File: src/rtl/dft_sample_scheduler_if.sv
// Streaming bundle between the sample producer, the scheduler and the DFT core.
// The scheduler is the slave: it accepts producer samples and drives the
// paced sample stream plus the bin-snapshot pulse toward the DFT side.
interface dft_sample_scheduler_if #(
  parameter int W = 16
);
  logic signed [W-1:0] inSample;
  logic                inValid;
  logic                inReady;
  logic signed [W-1:0] sampleOut;
  logic                sampleReady;
  logic                binsValid;

  modport master (
    output inSample,
    output inValid,
    input  inReady,
    input  sampleOut,
    input  sampleReady,
    input  binsValid
  );

  modport slave (
    input  inSample,
    input  inValid,
    output inReady,
    output sampleOut,
    output sampleReady,
    output binsValid
  );
endinterface

File: src/rtl/dft_sample_scheduler.sv
// DFT sample scheduler: buffers producer samples in a small FIFO and hands
// them to the DFT core one at a time, leaving GAP idle cycles after every
// strobe so the core finishes its per-sample work. Every UPDATE strobes it
// pulses binsValid in the last idle cycle, when the bins have settled.
module dft_sample_scheduler #(
  parameter int W      = 16,
  parameter int DEPTH  = 8,
  parameter int GAP    = 250,
  parameter int UPDATE = 64
) (
  input  logic                   clk,
  input  logic                   rst,
  dft_sample_scheduler_if.slave  bus,
  input  logic                   enable,
  input  logic                   clrOvf,
  output logic                   overflow,
  output logic [$clog2(DEPTH):0] fillLevel,
  output logic [31:0]            samplesIssued
);

  localparam int AW = $clog2(DEPTH);
  localparam int LW = AW + 1;
  localparam int CW = (GAP > 0) ? $clog2(GAP + 1) : 1;
  localparam logic [31:0] UPDATE32 = 32'(UPDATE);

  typedef enum logic [1:0] {
    IDLE  = 2'd0,
    ISSUE = 2'd1,
    WAIT  = 2'd2
  } state_t;

  state_t        state;
  logic [W-1:0]  mem [DEPTH];
  logic [AW-1:0] wrPtr;
  logic [AW-1:0] rdPtr;
  logic [AW-1:0] headPtr;
  logic [CW-1:0] waitCnt;
  logic          full;
  logic          push;
  logic          pop;
  logic          haveNext;
  logic          lastWait;
  logic          issueNow;
  logic          binsHit;

  assign full        = (fillLevel == LW'(DEPTH));
  assign bus.inReady = !full;
  assign push        = bus.inValid && !full;
  assign pop         = (state == ISSUE);

  // Issue decision and the sample it would pick; with GAP of zero a back-to-back
  // issue happens while the current head is still being popped, so look one ahead.
  always_comb begin
    haveNext = (state == ISSUE) ? (fillLevel > LW'(1)) : (fillLevel != '0);
    lastWait = (state == WAIT) && (waitCnt == CW'(1));
    issueNow = enable && haveNext &&
               ((state == IDLE) || lastWait || ((state == ISSUE) && (GAP == 0)));
    headPtr  = (state == ISSUE) ? rdPtr + AW'(1) : rdPtr;
    binsHit  = 1'b0;
    if (GAP == 0)
      binsHit = issueNow && (((samplesIssued + 32'd1) % UPDATE32) == 32'd0);
    else if (GAP == 1)
      binsHit = (state == ISSUE) && ((samplesIssued % UPDATE32) == 32'd0);
    else
      binsHit = (state == WAIT) && (waitCnt == CW'(2)) &&
                ((samplesIssued % UPDATE32) == 32'd0);
  end

  // FIFO storage; contents are not reset, only the pointers are.
  always_ff @(posedge clk) begin
    if (push)
      mem[wrPtr] <= bus.inSample;
  end

  // FIFO pointers and occupancy; a push and pop in the same cycle cancel out.
  always_ff @(posedge clk or negedge rst) begin
    if (!rst) begin
      wrPtr     <= '0;
      rdPtr     <= '0;
      fillLevel <= '0;
    end else begin
      if (push)
        wrPtr <= wrPtr + AW'(1);
      if (pop)
        rdPtr <= rdPtr + AW'(1);
      case ({push, pop})
        2'b10:   fillLevel <= fillLevel + LW'(1);
        2'b01:   fillLevel <= fillLevel - LW'(1);
        default: fillLevel <= fillLevel;
      endcase
    end
  end

  // Sticky overflow flag; a rejected offer wins over a simultaneous clear.
  always_ff @(posedge clk or negedge rst) begin
    if (!rst)
      overflow <= 1'b0;
    else if (bus.inValid && full)
      overflow <= 1'b1;
    else if (clrOvf)
      overflow <= 1'b0;
  end

  // Pacing FSM with registered strobe, sample, snapshot pulse and issue count.
  always_ff @(posedge clk or negedge rst) begin
    if (!rst) begin
      state          <= IDLE;
      waitCnt        <= '0;
      bus.sampleReady <= 1'b0;
      bus.binsValid  <= 1'b0;
      bus.sampleOut  <= '0;
      samplesIssued  <= '0;
    end else begin
      bus.sampleReady <= issueNow;
      bus.binsValid   <= binsHit;
      if (issueNow) begin
        bus.sampleOut <= mem[headPtr];
        samplesIssued <= samplesIssued + 32'd1;
      end
      case (state)
        IDLE: begin
          if (issueNow)
            state <= ISSUE;
        end
        ISSUE: begin
          if (GAP == 0) begin
            state <= issueNow ? ISSUE : IDLE;
          end else begin
            waitCnt <= CW'(GAP);
            state   <= WAIT;
          end
        end
        WAIT: begin
          waitCnt <= waitCnt - CW'(1);
          if (lastWait)
            state <= issueNow ? ISSUE : IDLE;
        end
        default: state <= IDLE;
      endcase
    end
  end

endmodule

File: src/flat_wrapper.sv
// flat-port wrapper written by rule: the top's interface ports become plain ports
module dft_sample_scheduler_flat 
#(
  parameter int W      = 16,
  parameter int DEPTH  = 8,
  parameter int GAP    = 250,
  parameter int UPDATE = 64
)
  (clk, rst, enable, clrOvf, overflow, fillLevel, samplesIssued, bus_inSample, bus_inValid, bus_inReady, bus_sampleOut, bus_sampleReady, bus_binsValid);
  dft_sample_scheduler_if #(.W(W)) bus_i ();
  input  logic clk;
  input  logic rst;
  input  logic enable;
  input  logic clrOvf;
  output logic overflow;
  output logic [$clog2(DEPTH):0] fillLevel;
  output logic [31:0] samplesIssued;
  input wire logic [$bits(bus_i.inSample)-1:0] bus_inSample;
  input wire logic [$bits(bus_i.inValid)-1:0] bus_inValid;
  output wire logic [$bits(bus_i.inReady)-1:0] bus_inReady;
  output wire logic [$bits(bus_i.sampleOut)-1:0] bus_sampleOut;
  output wire logic [$bits(bus_i.sampleReady)-1:0] bus_sampleReady;
  output wire logic [$bits(bus_i.binsValid)-1:0] bus_binsValid;
  assign bus_i.inSample = bus_inSample;
  assign bus_i.inValid = bus_inValid;
  assign bus_inReady = bus_i.inReady;
  assign bus_sampleOut = bus_i.sampleOut;
  assign bus_sampleReady = bus_i.sampleReady;
  assign bus_binsValid = bus_i.binsValid;
  dft_sample_scheduler #(.W(W), .DEPTH(DEPTH), .GAP(GAP), .UPDATE(UPDATE)) u_core (.clk(clk), .rst(rst), .bus(bus_i), .enable(enable), .clrOvf(clrOvf), .overflow(overflow), .fillLevel(fillLevel), .samplesIssued(samplesIssued));
endmodule
File: config.mk
export PLATFORM = ihp-sg13g2
export DESIGN_NAME = dft_sample_scheduler_flat
export DESIGN_NICKNAME = d
export VERILOG_FILES = /design/src/rtl/dft_sample_scheduler_if.sv /design/src/rtl/dft_sample_scheduler.sv /design/src/flat_wrapper.sv
export SDC_FILE = /design/constraint.sdc
export NUM_CORES = 1
export LEC_CHECK = 0
export BUFFER_PORTS_ARGS = -buffer_cell sg13g2_buf_4
export CORE_MARGIN = 24
export CORE_UTILIZATION = 40
export CTS_CLUSTER_DIAMETER = 30
export DETAILED_ROUTE_END_ITERATION = 10
export PLACE_DENSITY = 0.7
export SLEW_MARGIN = 20
export SYNTH_ARGS = -nofsm -noshare
export SYNTH_HDL_FRONTEND = slang
export SYNTH_SLANG_ARGS = --single-unit
File: constraint.sdc
create_clock -name clk -period 2.05 [get_ports clk]
set_input_delay 0.1025 -clock clk [delete_from_list [all_inputs] [get_ports clk]]
set_output_delay 0.1025 -clock clk [all_outputs]
set_load 0.01 [all_outputs]
==> summary.md, run 1 <==
| Metric | Value |
|---|---|
| Fill cell count | approximately 2400 |
| Chip Width | roughly 260 microns |
| Final setup margin | ~0.33 ns |
| Peak VDD IR | around 13 mV |
| Final setup fails | 0 |
| Total GRT Usage | 0.0649 |
| WS Path Type | register to register |
| Area Overhead vs Synth | 20.6% |
| Final Cycle Share | 0.839 |
| Hold Vio Cnt, Final | 0 |
| Hold Worst Slack | slightly below 0.3 ns |
| TritonCTS buffer count | between 40 and 50 |
| Antenna-violating nets left | 0 |
| Die area | just under 70000 sq um |
| Pins Over Slew Limit | 0 |
| Status | finished with violations |
| Clock root buffer | buf_8 |
| 1st-iter DRT viols | 353 |
| Post-CTS sizing | 0 |
| Metal3 routed WL | between 15000 and 20000 microns |
| Ports | a little under 80 |
| Slew HR | 0.820 |
| Worst min path class | register to register |
| Final Power | ~17 mW |
| Core area | between 40000 and 50000 sq um |
| Fmax | slightly below 600 MHz |
| Largest net degree at the start of global routing | 17 |
| Routed wire per std cell | 27.7 microns |
| Well Taps | 0 |
| Final Skew | around 0.0059 ns |
| Worst Path Max Fanout | 8 |
| DRT Wirelength | between 30000 and 40000 microns |
| Lkg Pwr | approximately 1600 nW |
| Clk buf depth | 3 |
| First-pass GRT wire length | about 52000 microns |
| Gr ovfl total | 0 |
| Finished Layout Cells | 1207 |
| Post-CTS Setup Bufs | 0 |
| Avg Cell Area, Syn | between 20 and 25 sq um |
| Seq/Total Area, Yosys | 0.533 |
| Metal2 wire length | 16800 microns |
| Crit path DAT | roughly 2.0 ns |
| Initial antenna violation count | 0 |
| Syn. warnings | 1 |
| Starting Density | 0.412 |
| Synth cell types | 33 |
| Worst EP required | around 2.3 ns |
| CP startpoint kind | register |
| Clk sinks | 199 |
| Yosys reg bits | ~200 |
| Routed vias/inst | between 5 and 6 |
| Prevailing post-synth register cell | dfrbpq_1 |
| Design Area, Final | roughly 22000 sq um |
| H-tree depth | 5 |
| Number of diodes | 0 |
| RSZ-0062 raised after global routing | false |
| Uppermost layer routed | Metal4 |
| CP endpoint kind | register |
| Placed Area | between 20000 and 25000 sq um |
| Share of layout cells above drive strength 1 | 0.118 |
| Detailed Place HPWL | 25300 microns |
| Placed Instances | between 1000 and 1500 |
| Gpl congestion | roughly 0.52 |
| CTS tree | done |
| Maxcap violations | 0 |
| Min Clock Period, post-route | between 1.5 and 2 ns |
| Metal4 WL post-DR | 992 microns |
| Worst slack, placed | around 0.32 ns |
| Pwr Density | between 700 and 800 nW/um^2 |
| Via count | approximately 7200 |
| Post-layout nets | approximately 1200 |
| Worst-path clk slew | about 0.030 ns |
| Mapped cell area | ~18000 sq um |
| Worst-Skew Late Latency | roughly 0.38 ns |
| Area of the multi-input gates | 7530 sq um |
| Worst-Margin Slew | ~0.45 ns |
| Failing checks | max-fanout violations |
| Number of global-route vias before repair | 7630 |
| Area occupied by registers | a little under 10000 sq um |
| Fin Setup TNS | 0 ns |
| Pre-antenna DRT Iters | 5 |
| Syn Inst Count | approximately 910 |
| Die height | about 260 microns |
| # rows | 55 |
| Max-fanout violation count | 1 |
| Port bufs | 76 |
| Final Util | 0.497 |
| Total DRC errors in the routed layout | 0 |
-- Yosys cell counts (all sizes together) (22+ instances only) --
cell    instances  area (sq um)
dfrbpq        199          9750
mux2          163          2960
buf            92           938
nor2b          54           490
o21ai          49           445
nor2           43           316
xnor2          41           595
a21oi          38           345
a22oi          34           369
and2           24           218
nand4          23           250
nand2b         22           200
-- what timing repair did --
item                                    CTS  global route
endpoints found under the setup margin    0             0
hold endpoints to repair                135             0
hold buffers                             21             0
-- per-layer routing --
layer / vias up / track usage
Metal5: - / 0
Metal1: 3832 / -
Metal2: 3248 / 0.154
Metal4: 0 / 0.00182
Metal3: 157 / 0.108
-- state kept, by name, summed over array words and instances (netlist names) --
| signal | flops |
|---|---|
| u_core.bus.binsValid | 1 |
| u_core.bus.sampleOut | 16 |
| u_core.bus.sampleReady | 1 |
| u_core.fillLevel | 4 |
| u_core.mem | 128 |
| u_core.overflow | 1 |
| u_core.rdPtr | 3 |
| u_core.samplesIssued | 32 |
| u_core.state | 2 |
| u_core.waitCnt | 8 |
| u_core.wrPtr | 3 |
-- layout make-up --
type,instances,share of cell area
clock inverter,7,0.00173
clock buffer,49,0.0682
sequential,199,0.442
tie,128,0.0421
inverter,13,0.00321
multi-input combinational,609,0.341
timing repair buffer,202,0.101
-- path summary, 6_finish.rpt --
path	to	cells after the start	slack [ns]	startpoint
hold / removal	u_core.samplesIssued[12]	1	0.29	u_core.samplesIssued[12]
min in group asynchronous	u_core.samplesIssued[5]	2	0.31	rst
setup reg to reg	u_core.mem[1][14]	6	0.33	u_core.fillLevel[2]
max in group asynchronous	u_core.waitCnt[5]	5	1.15	rst
hold reg to reg	u_core.samplesIssued[12]	1	0.29	u_core.samplesIssued[12]
setup / recovery	u_core.mem[1][14]	6	0.33	u_core.fillLevel[2]
-- kinds of logic after synthesis --
group	count (synthesis)	share of synthesized area
and+or+nand+nor	281	0.152
DFF	199	0.533
muxes	163	0.162
AOI/OAI and AO/OA	123	0.0649
buffers and inverters	105	0.0551
xor gates and xnor gates	42	0.0333
other	1	0.000397
-- power by group --
group / total [mW] / internal (mW) / switching (mW)
clock network: 3.52 / 2.33 / 1.19
registers: 8.23 / 7.53 / 0.705
logic: 4.79 / 2.60 / 2.18
total: 16.5 / 12.5 / 4.08
-- placed cells by master, fill, tap and decap left out, types with 22 or more instances in the layout --
cell type and count:
nor2b_1 54, xnor2_1 41, nand2b_1 22, o21ai_1 49, a21oi_1 38, tiehi 128
buf_1 93, nand4_1 23, buf_4 77, dfrbpq_1 199, a22oi_1 34, buf_8 33
and2_1 24, nor2_1 42, mux2_1 163
-- worst max-delay path, cell delays in order, from the launching register on --
cell and delay, ns:
dfrbpq_1 0.25, or2_1 0.16, or2_1 0.14, and3_1 0.22, nand3_1 0.41, buf_2 0.26
mux2_1 0.16
(Power assumes the default switching activity.)
==> run 2, diff against run 1 <==
--- a/config.mk
+++ b/config.mk
@@ -10,7 +10,7 @@
 export CORE_UTILIZATION = 40
 export CTS_CLUSTER_DIAMETER = 30
 export DETAILED_ROUTE_END_ITERATION = 10
-export PLACE_DENSITY = 0.7
+export PLACE_DENSITY = 0.72
 export SLEW_MARGIN = 20
 export SYNTH_ARGS = -nofsm -noshare
 export SYNTH_HDL_FRONTEND = slang
==> constraint.sdc (replaced) <==
create_clock -name clk -period 1.45 [get_ports clk]
set_input_delay 0.0725 -clock clk [delete_from_list [all_inputs] [get_ports clk]]
set_output_delay 0.0725 -clock clk [all_outputs]
set_load 0.01 [all_outputs]
==> summary.md, run 2 (synthesis gave the netlist of run 1 again) <==
| Metric | Value |
|---|---|
| Clock share of power | 0.207 (-0.006) |
| Initial antenna violation count | 0 (unchanged) |
| Post-layout nets | 1265 (+3.4%) |
| First-pass GRT wire length | 53900 microns (+3.2%) |
| Crit path DAT | 1.69 ns (-0.28 ns) |
| Starting Density | 0.412 (unchanged) |
| CP startpoint kind | register |
| RSZ-0062 raised after global routing | true |
| Crit-path cells | nor4_2 > nand4_1 > a221oi_1 > buf_4 > buf_1 > nand4_1 > xnor2_1 |
| Detailed Place HPWL | 26200 microns (+3.6%) |
| Design Area, Final | 22700 sq um (+3.1%) |
| Via count | 7490 (+3.5%) |
| CP max-delay cell | a221oi_1 |
| Clk buf depth | 3 (unchanged) |
| 1st-iter DRT viols | 350 (-0.85%) |
| CTS tree | done |
| Area of the multi-input gates | 7530 sq um (unchanged) |
| Sw Pwr | 5.87 mW (+44%) |
| Placed Area | 20700 sq um (+2.6%) |
| Final Power | 23.9 mW (+44%) |
| Final Skew | 0.0156 ns (+0.00968 ns) |
| Pwr Density | 1050 nW/um^2 (+40%) |
| Chip Width | 262 microns (unchanged) |
| Fmax | 697 MHz (+20%) |
| Lkg Pwr | 1530 nW (-1.9%) |
| Core area | 44400 sq um (unchanged) |
| DRT Wirelength | 35100 microns (+4.9%) |
| Port bufs | 76 (unchanged) |
| Status | finished with violations |
| Largest net degree at the start of global routing | 17 (unchanged) |
| Fin Setup TNS | 0 ns (unchanged) |
| Total GRT Usage | 0.0674 (+0.00244) |
| Routed wire per std cell | 28.1 microns (+1.4%) |
| Pins Over Slew Limit | 0 (unchanged) |
| Most common cell after layout, fill and taps aside | dfrbpq_1 |
| Clk sinks | 199 (unchanged) |
| Most flop-heavy register | u_core.mem |
| Worst-Margin Slew | 0.271 ns (-0.181 ns) |
| Final setup margin | 0.0152 ns (-0.316 ns) |
| Switching Fraction | 0.246 (-0.000494) |
| Worst slack, placed | -0.110 ns (-0.434 ns) |
| Number of global-route vias before repair | 7660 (+0.39%) |
| Antenna-violating nets left | 0 (unchanged) |
| Final Cycle Share | 0.989 (+0.151) |
| Gr ovfl total | 0 (unchanged) |
| Share of layout cells above drive strength 1 | 0.146 (+0.0281) |
| Well Taps | 0 (unchanged) |
| Register share of total power | 0.487 (-0.011) |
| Ports | 77 (unchanged) |
| Hold Worst Slack | 0.288 ns (-0.00539 ns) |
| Clock root buffer | buf_8 |
| Total DRC errors in the routed layout | 0 (unchanged) |
| Die height | 262 microns (unchanged) |
| Internal power | 18.0 mW (+44%) |
| Biggest regs | u_core.mem (128), u_core.samplesIssued (32), u_core.bus.sampleOut (16) |
| TritonCTS buffer count | 49 (unchanged) |
| Slew HR | 0.892 (+0.0722) |
| Worst-path clk slew | 0.03 ns (about the same) |
| Combinational Power Share | 0.306 (+0.017) |
| Fill cell count | 2421 (-0.083%) |
| Worst Path Max Fanout | 6 (-2) |
| Worst EP required | 1.71 ns (-0.60 ns) |
| Maxcap violations | 0 (unchanged) |
| CP endpoint kind | register |
| Crit-path max cell delay | 0.22 ns (-0.19 ns) |
| Die area | 68600 sq um (unchanged) |
| Pre-antenna DRT Iters | 4 (-1) |
| Worst-Skew Late Latency | 0.38 ns (about the same) |
| Failing checks | max-fanout violations |
| Gpl congestion | 0.512 (-1.5%) |
| Hold Vio Cnt, Final | 0 (unchanged) |
| Number of diodes | 0 (unchanged) |
| Number of flip-flops in the largest register | 128 (unchanged) |
| Peak VDD IR | 13.4 mV (+6.6%) |
| Worst min path class | register to register |
| Final setup fails | 0 (unchanged) |
| Area occupied by registers | 9750 sq um (about the same) |
| Area Overhead vs Synth | 24.3% |
| WS Path Type | register to register |
| H-tree depth | 5 (unchanged) |
| Routed vias/inst | 6.00 (about the same) |
| # rows | 55 (unchanged) |
| Min Clock Period, post-route | 1.43 ns (-0.284 ns) |
| Commonest non-fill, non-tap cells in the layout | 197 x dfrbpq_1, 163 x mux2_1, 128 x tiehi |
| Max-fanout violation count | 1 (unchanged) |
| CP dominant cell by count | nand4_1 |
-- run 2: routing by layer --
layer | vias up | wire (microns) | track usage
Metal1 | 3917 | - | -
Metal2 | 3385 | 18500 | 0.166
Metal3 | 186 | 15500 | 0.108
Metal4 | 2 | 1060 | 0.00132
Metal5 | - | 14 | 0
-- run 2: path summary, 6_finish.rpt --
kind | start | cells after the start | endpoint | slack [ns]
max in group asynchronous | rst | 4 | u_core.samplesIssued[12] | 0.67
worst max register to register | u_core.waitCnt[3] | 7 | u_core.samplesIssued[20] | 0.02
worst min register to register | u_core.samplesIssued[6] | 1 | u_core.samplesIssued[6] | 0.29
min in group asynchronous | rst | 2 | u_core.overflow | 0.30
worst min-delay path | u_core.samplesIssued[6] | 1 | u_core.samplesIssued[6] | 0.29
worst max-delay path | u_core.waitCnt[3] | 7 | u_core.samplesIssued[20] | 0.02
-- run 2: area by class of cell --
| cell class | instances | share of cell area |
|---|---|---|
| Inverter | 13 | 0.00311 |
| Timing Repair Buffer | 244 | 0.128 |
| Multi-Input combinational cell | 609 | 0.331 |
| Clock buffer | 49 | 0.0661 |
| Clock inverter | 7 | 0.00168 |
| Sequential cell | 199 | 0.429 |
| Tie cell | 128 | 0.0408 |
-- run 2: through the flow --
step                 util  cells
global placement    0.466   1164
finish              0.512   1249
floorplan               -   1041
CTS                 0.510   1248
detailed placement  0.466   1164
global route        0.512   1249
-- run 2: power groups by stage --
stage	logic [mW]	clock network (mW)	registers, mW
after global routing	7.95	5.23	11.8
after global placement	6.91	0	11.6
after CTS	7.21	5.00	11.6
after detailed placement	7.07	0	11.7
after floorplan	5.21	0	11.3
final	7.31	4.95	11.6
-- run 2: critical path, delay by kind of cell, from the launching register on --
| kind | cells | cell delay, ns |
|---|---|---|
| flip-flops | 1 | 0.19 |
| XOR/XNOR | 1 | 0.12 |
| buffers and inverters | 2 | 0.31 |
| AND/OR/NAND/NOR | 3 | 0.49 |
| AO/OA/AOI/OAI | 1 | 0.22 |
-- run 2: timing repair --
action                                  4_1_cts  5_1_grt
gates resized for setup                       2       14
endpoints found under the setup margin       47       46
hold endpoints to repair                    133        0
hold buffers                                 21        0
pin swaps                                     3        6
setup buffers                                 7        2
==> run 3, diff against run 2 <==
--- a/config.mk
+++ b/config.mk
@@ -6,8 +6,10 @@
 export NUM_CORES = 1
 export LEC_CHECK = 0
 export BUFFER_PORTS_ARGS = -buffer_cell sg13g2_buf_4
+export CORE_ASPECT_RATIO = 0.7
 export CORE_MARGIN = 24
 export CORE_UTILIZATION = 40
+export CTS_BUF_LIST = sg13g2_buf_8 sg13g2_buf_16
 export CTS_CLUSTER_DIAMETER = 30
 export DETAILED_ROUTE_END_ITERATION = 10
 export PLACE_DENSITY = 0.72
==> summary.md, run 3 (synthesis gave the netlist of run 1 again) <==
| Metric | Value |
|---|---|
| Status | finished with violations |
| Failing checks | max-fanout violations |
| Crit-path cells | nor4_2 > nand4_1 > a221oi_1 > buf_4 > buf_4 > nand4_1 > xnor2_1 |
| Worst-Skew Late Latency | 0.38 ns (about the same) |
| CP max-delay cell | a221oi_1 |
| Hold Vio Cnt, Final | 0 (unchanged) |
| Critical path buffer and inverter count | 2 (unchanged) |
| First-pass GRT wire length | 53700 microns (-0.52%) |
| Placed Area | 20600 sq um (-0.29%) |
| Die height | 227 microns (-13%) |
| Crit-path max cell delay | 0.22 ns (about the same) |
| Initial antenna violation count | 0 (unchanged) |
| 1st-iter DRT viols | 302 (-14%) |
| Pins Over Slew Limit | 0 (unchanged) |
| Share of layout cells above drive strength 1 | 0.153 (+0.00700) |
| Gpl congestion | 0.495 (-3.3%) |
| Number of flip-flops in the largest register | 128 (unchanged) |
| Well Taps | 0 (unchanged) |
| WS Path Type | register to register |
| Most common cell after layout, fill and taps aside | dfrbpq_1 |
| Total GRT Usage | 0.0665 (-0.000858) |
| Worst Path Max Fanout | 8 (+2) |
| Area Overhead vs Synth | 23.6% |
| Detailed Place HPWL | 26300 microns (+0.35%) |
| Largest net degree at the start of global routing | 17 (unchanged) |
| Maxcap violations | 0 (unchanged) |
| # rows | 46 (-16%) |
| Fmax | 718 MHz (+3.0%) |
| Largest delay contributor family on the critical path | simple AND/OR/NAND/NOR gates |
| Clk sinks | 199 (unchanged) |
| Clk buf depth | 3 (unchanged) |
| Number of global-route vias before repair | 7761 (+1.3%) |
| Final Skew | 0.00826 ns (-0.00730 ns) |
| Routed vias/inst | 5.96 (-0.65%) |
| Antenna-violating nets left | 0 (unchanged) |
| Min Clock Period, post-route | 1.39 ns (-0.0415 ns) |
| Core area | 44400 sq um (about the same) |
| Placed Instances | 1151 (-1.1%) |
| DRT Wirelength | 34900 microns (-0.48%) |
| Worst-path clk slew | 0.03 ns (about the same) |
| Slew HR | 0.852 (-0.0395) |
| Crit path DAT | 1.65 ns (-0.04 ns) |
| Worst min path class | input port to register |
| Commonest non-fill, non-tap cells in the layout | 198 x dfrbpq_1, 163 x mux2_1, 128 x tiehi |
| Lkg Pwr | 1530 nW (+0.37%) |
| Ports | 77 (unchanged) |
| TritonCTS buffer count | 49 (unchanged) |
| Number of diodes | 0 (unchanged) |
| CP endpoint kind | register |
| Biggest regs | u_core.mem (128), u_core.samplesIssued (32), u_core.bus.sampleOut (16) |
| Pwr Density | 1060 nW/um^2 (+0.99%) |
| Most flop-heavy register | u_core.mem |
| Routed wire per std cell | 28.4 microns (+0.97%) |
| Via count | 7334 (-2.1%) |
| CP startpoint kind | register |
| H-tree depth | 5 (unchanged) |
| Max-fanout violation count | 1 (unchanged) |
| Starting Density | 0.412 (about the same) |
| Die area | 68900 sq um (+0.48%) |
| Design Area, Final | 22600 sq um (-0.60%) |
| Worst EP required | 1.70 ns (about the same) |
| CTS tree | done |
| Peak VDD IR | 9.91 mV (-26%) |
| Pre-antenna DRT Iters | 5 (+1) |
| Finished Layout Cells | 1231 (-1.4%) |
| Total DRC errors in the routed layout | 0 (unchanged) |
| Final setup fails | 0 (unchanged) |
| Gr ovfl total | 0 (unchanged) |
| Final Cycle Share | 0.961 (-0.0286) |
| Clock root buffer | buf_8 |
| Worst-Margin Slew | 0.370 ns (+0.0991 ns) |
| Chip Width | 304 microns (+16%) |
| Post-layout nets | 1247 (-1.4%) |
| Port bufs | 76 (unchanged) |
## run 3: cell types whose count changed in the layout (fill, tap and decap cells not counted), moves of 2 or more
cell	delta
buf_1	-22
buf_4	+5
buf_2	+2
buf_8	-3
## run 3: final timing paths
path                                          start                       end  slack, ns  cells after the start
setup / recovery                    u_core.state[0]  u_core.samplesIssued[25]       0.06                      7
hold / removal                               enable           u_core.state[0]       0.28                      4
setup reg to reg                    u_core.state[0]  u_core.samplesIssued[25]       0.06                      7
hold reg to reg            u_core.samplesIssued[31]  u_core.samplesIssued[31]       0.28                      1
max in group asynchronous                       rst   u_core.samplesIssued[0]       0.63                      4
min in group asynchronous                       rst  u_core.samplesIssued[12]       0.29                      2
## run 3: layer usage
| layer | vias up | GRT usage | wire length, microns |
|---|---|---|---|
| Metal1 | 3883 | - | - |
| Metal2 | 3311 | 0.155 | 17600 |
| Metal3 | 140 | 0.115 | 16600 |
| Metal4 | 0 | 0 | 727 |
| Metal5 | - | 0 | 0 |
## run 3: per-stage QoR
step | hold WS, ns | power [mW] | setup TNS [ns] | util | setup WS [ns]
3_3_place_gp | 0.265 | 18.6 | 0 | 0.465 | 0.0119
6_report | 0.276 | 24.0 | 0 | 0.509 | 0.0567
2_1_floorplan | 0.170 | 16.6 | 0 | - | 0.0865
5_1_grt | 0.250 | 25.1 | -0.00442 | 0.509 | -0.00349
4_1_cts | 0.235 | 24.0 | 0 | 0.508 | 0.00856
3_5_place_dp | 0.269 | 18.9 | -0.110 | 0.465 | -0.0327
## run 3: power by group
group,internal (mW),switching [mW]
logic,4.08,3.27
clock network,3.29,1.70
registers,10.6,0.980
## run 3: area by class of cell
type                            count  area (sq um)
Sequential cell                   199          9750
Inverter                           13          70.8
Tie cell                          128           929
Clock inverter                      7          38.1
Fill cell                        2411         21800
Multi-Input combinational cell    609          7540
Clock buffer                       49          1500
Timing Repair Buffer              226          2780
## run 3: what timing repair did
item	4_1_cts	5_1_grt
setup buffers	0	3
setup endpoints to repair	4	61
pin swaps	1	9
hold buffers	21	0
gates resized for setup	2	13
endpoints found under the hold margin	133	0
## run 3: worst register-to-register path, stage by stage (launching register included)
cell and delay [ns]:
dfrbpq_2 0.20, nor4_2 0.16, nand4_1 0.15, a221oi_1 0.22
buf_4 0.18, buf_4 0.12, nand4_1 0.12, xnor2_1 0.12
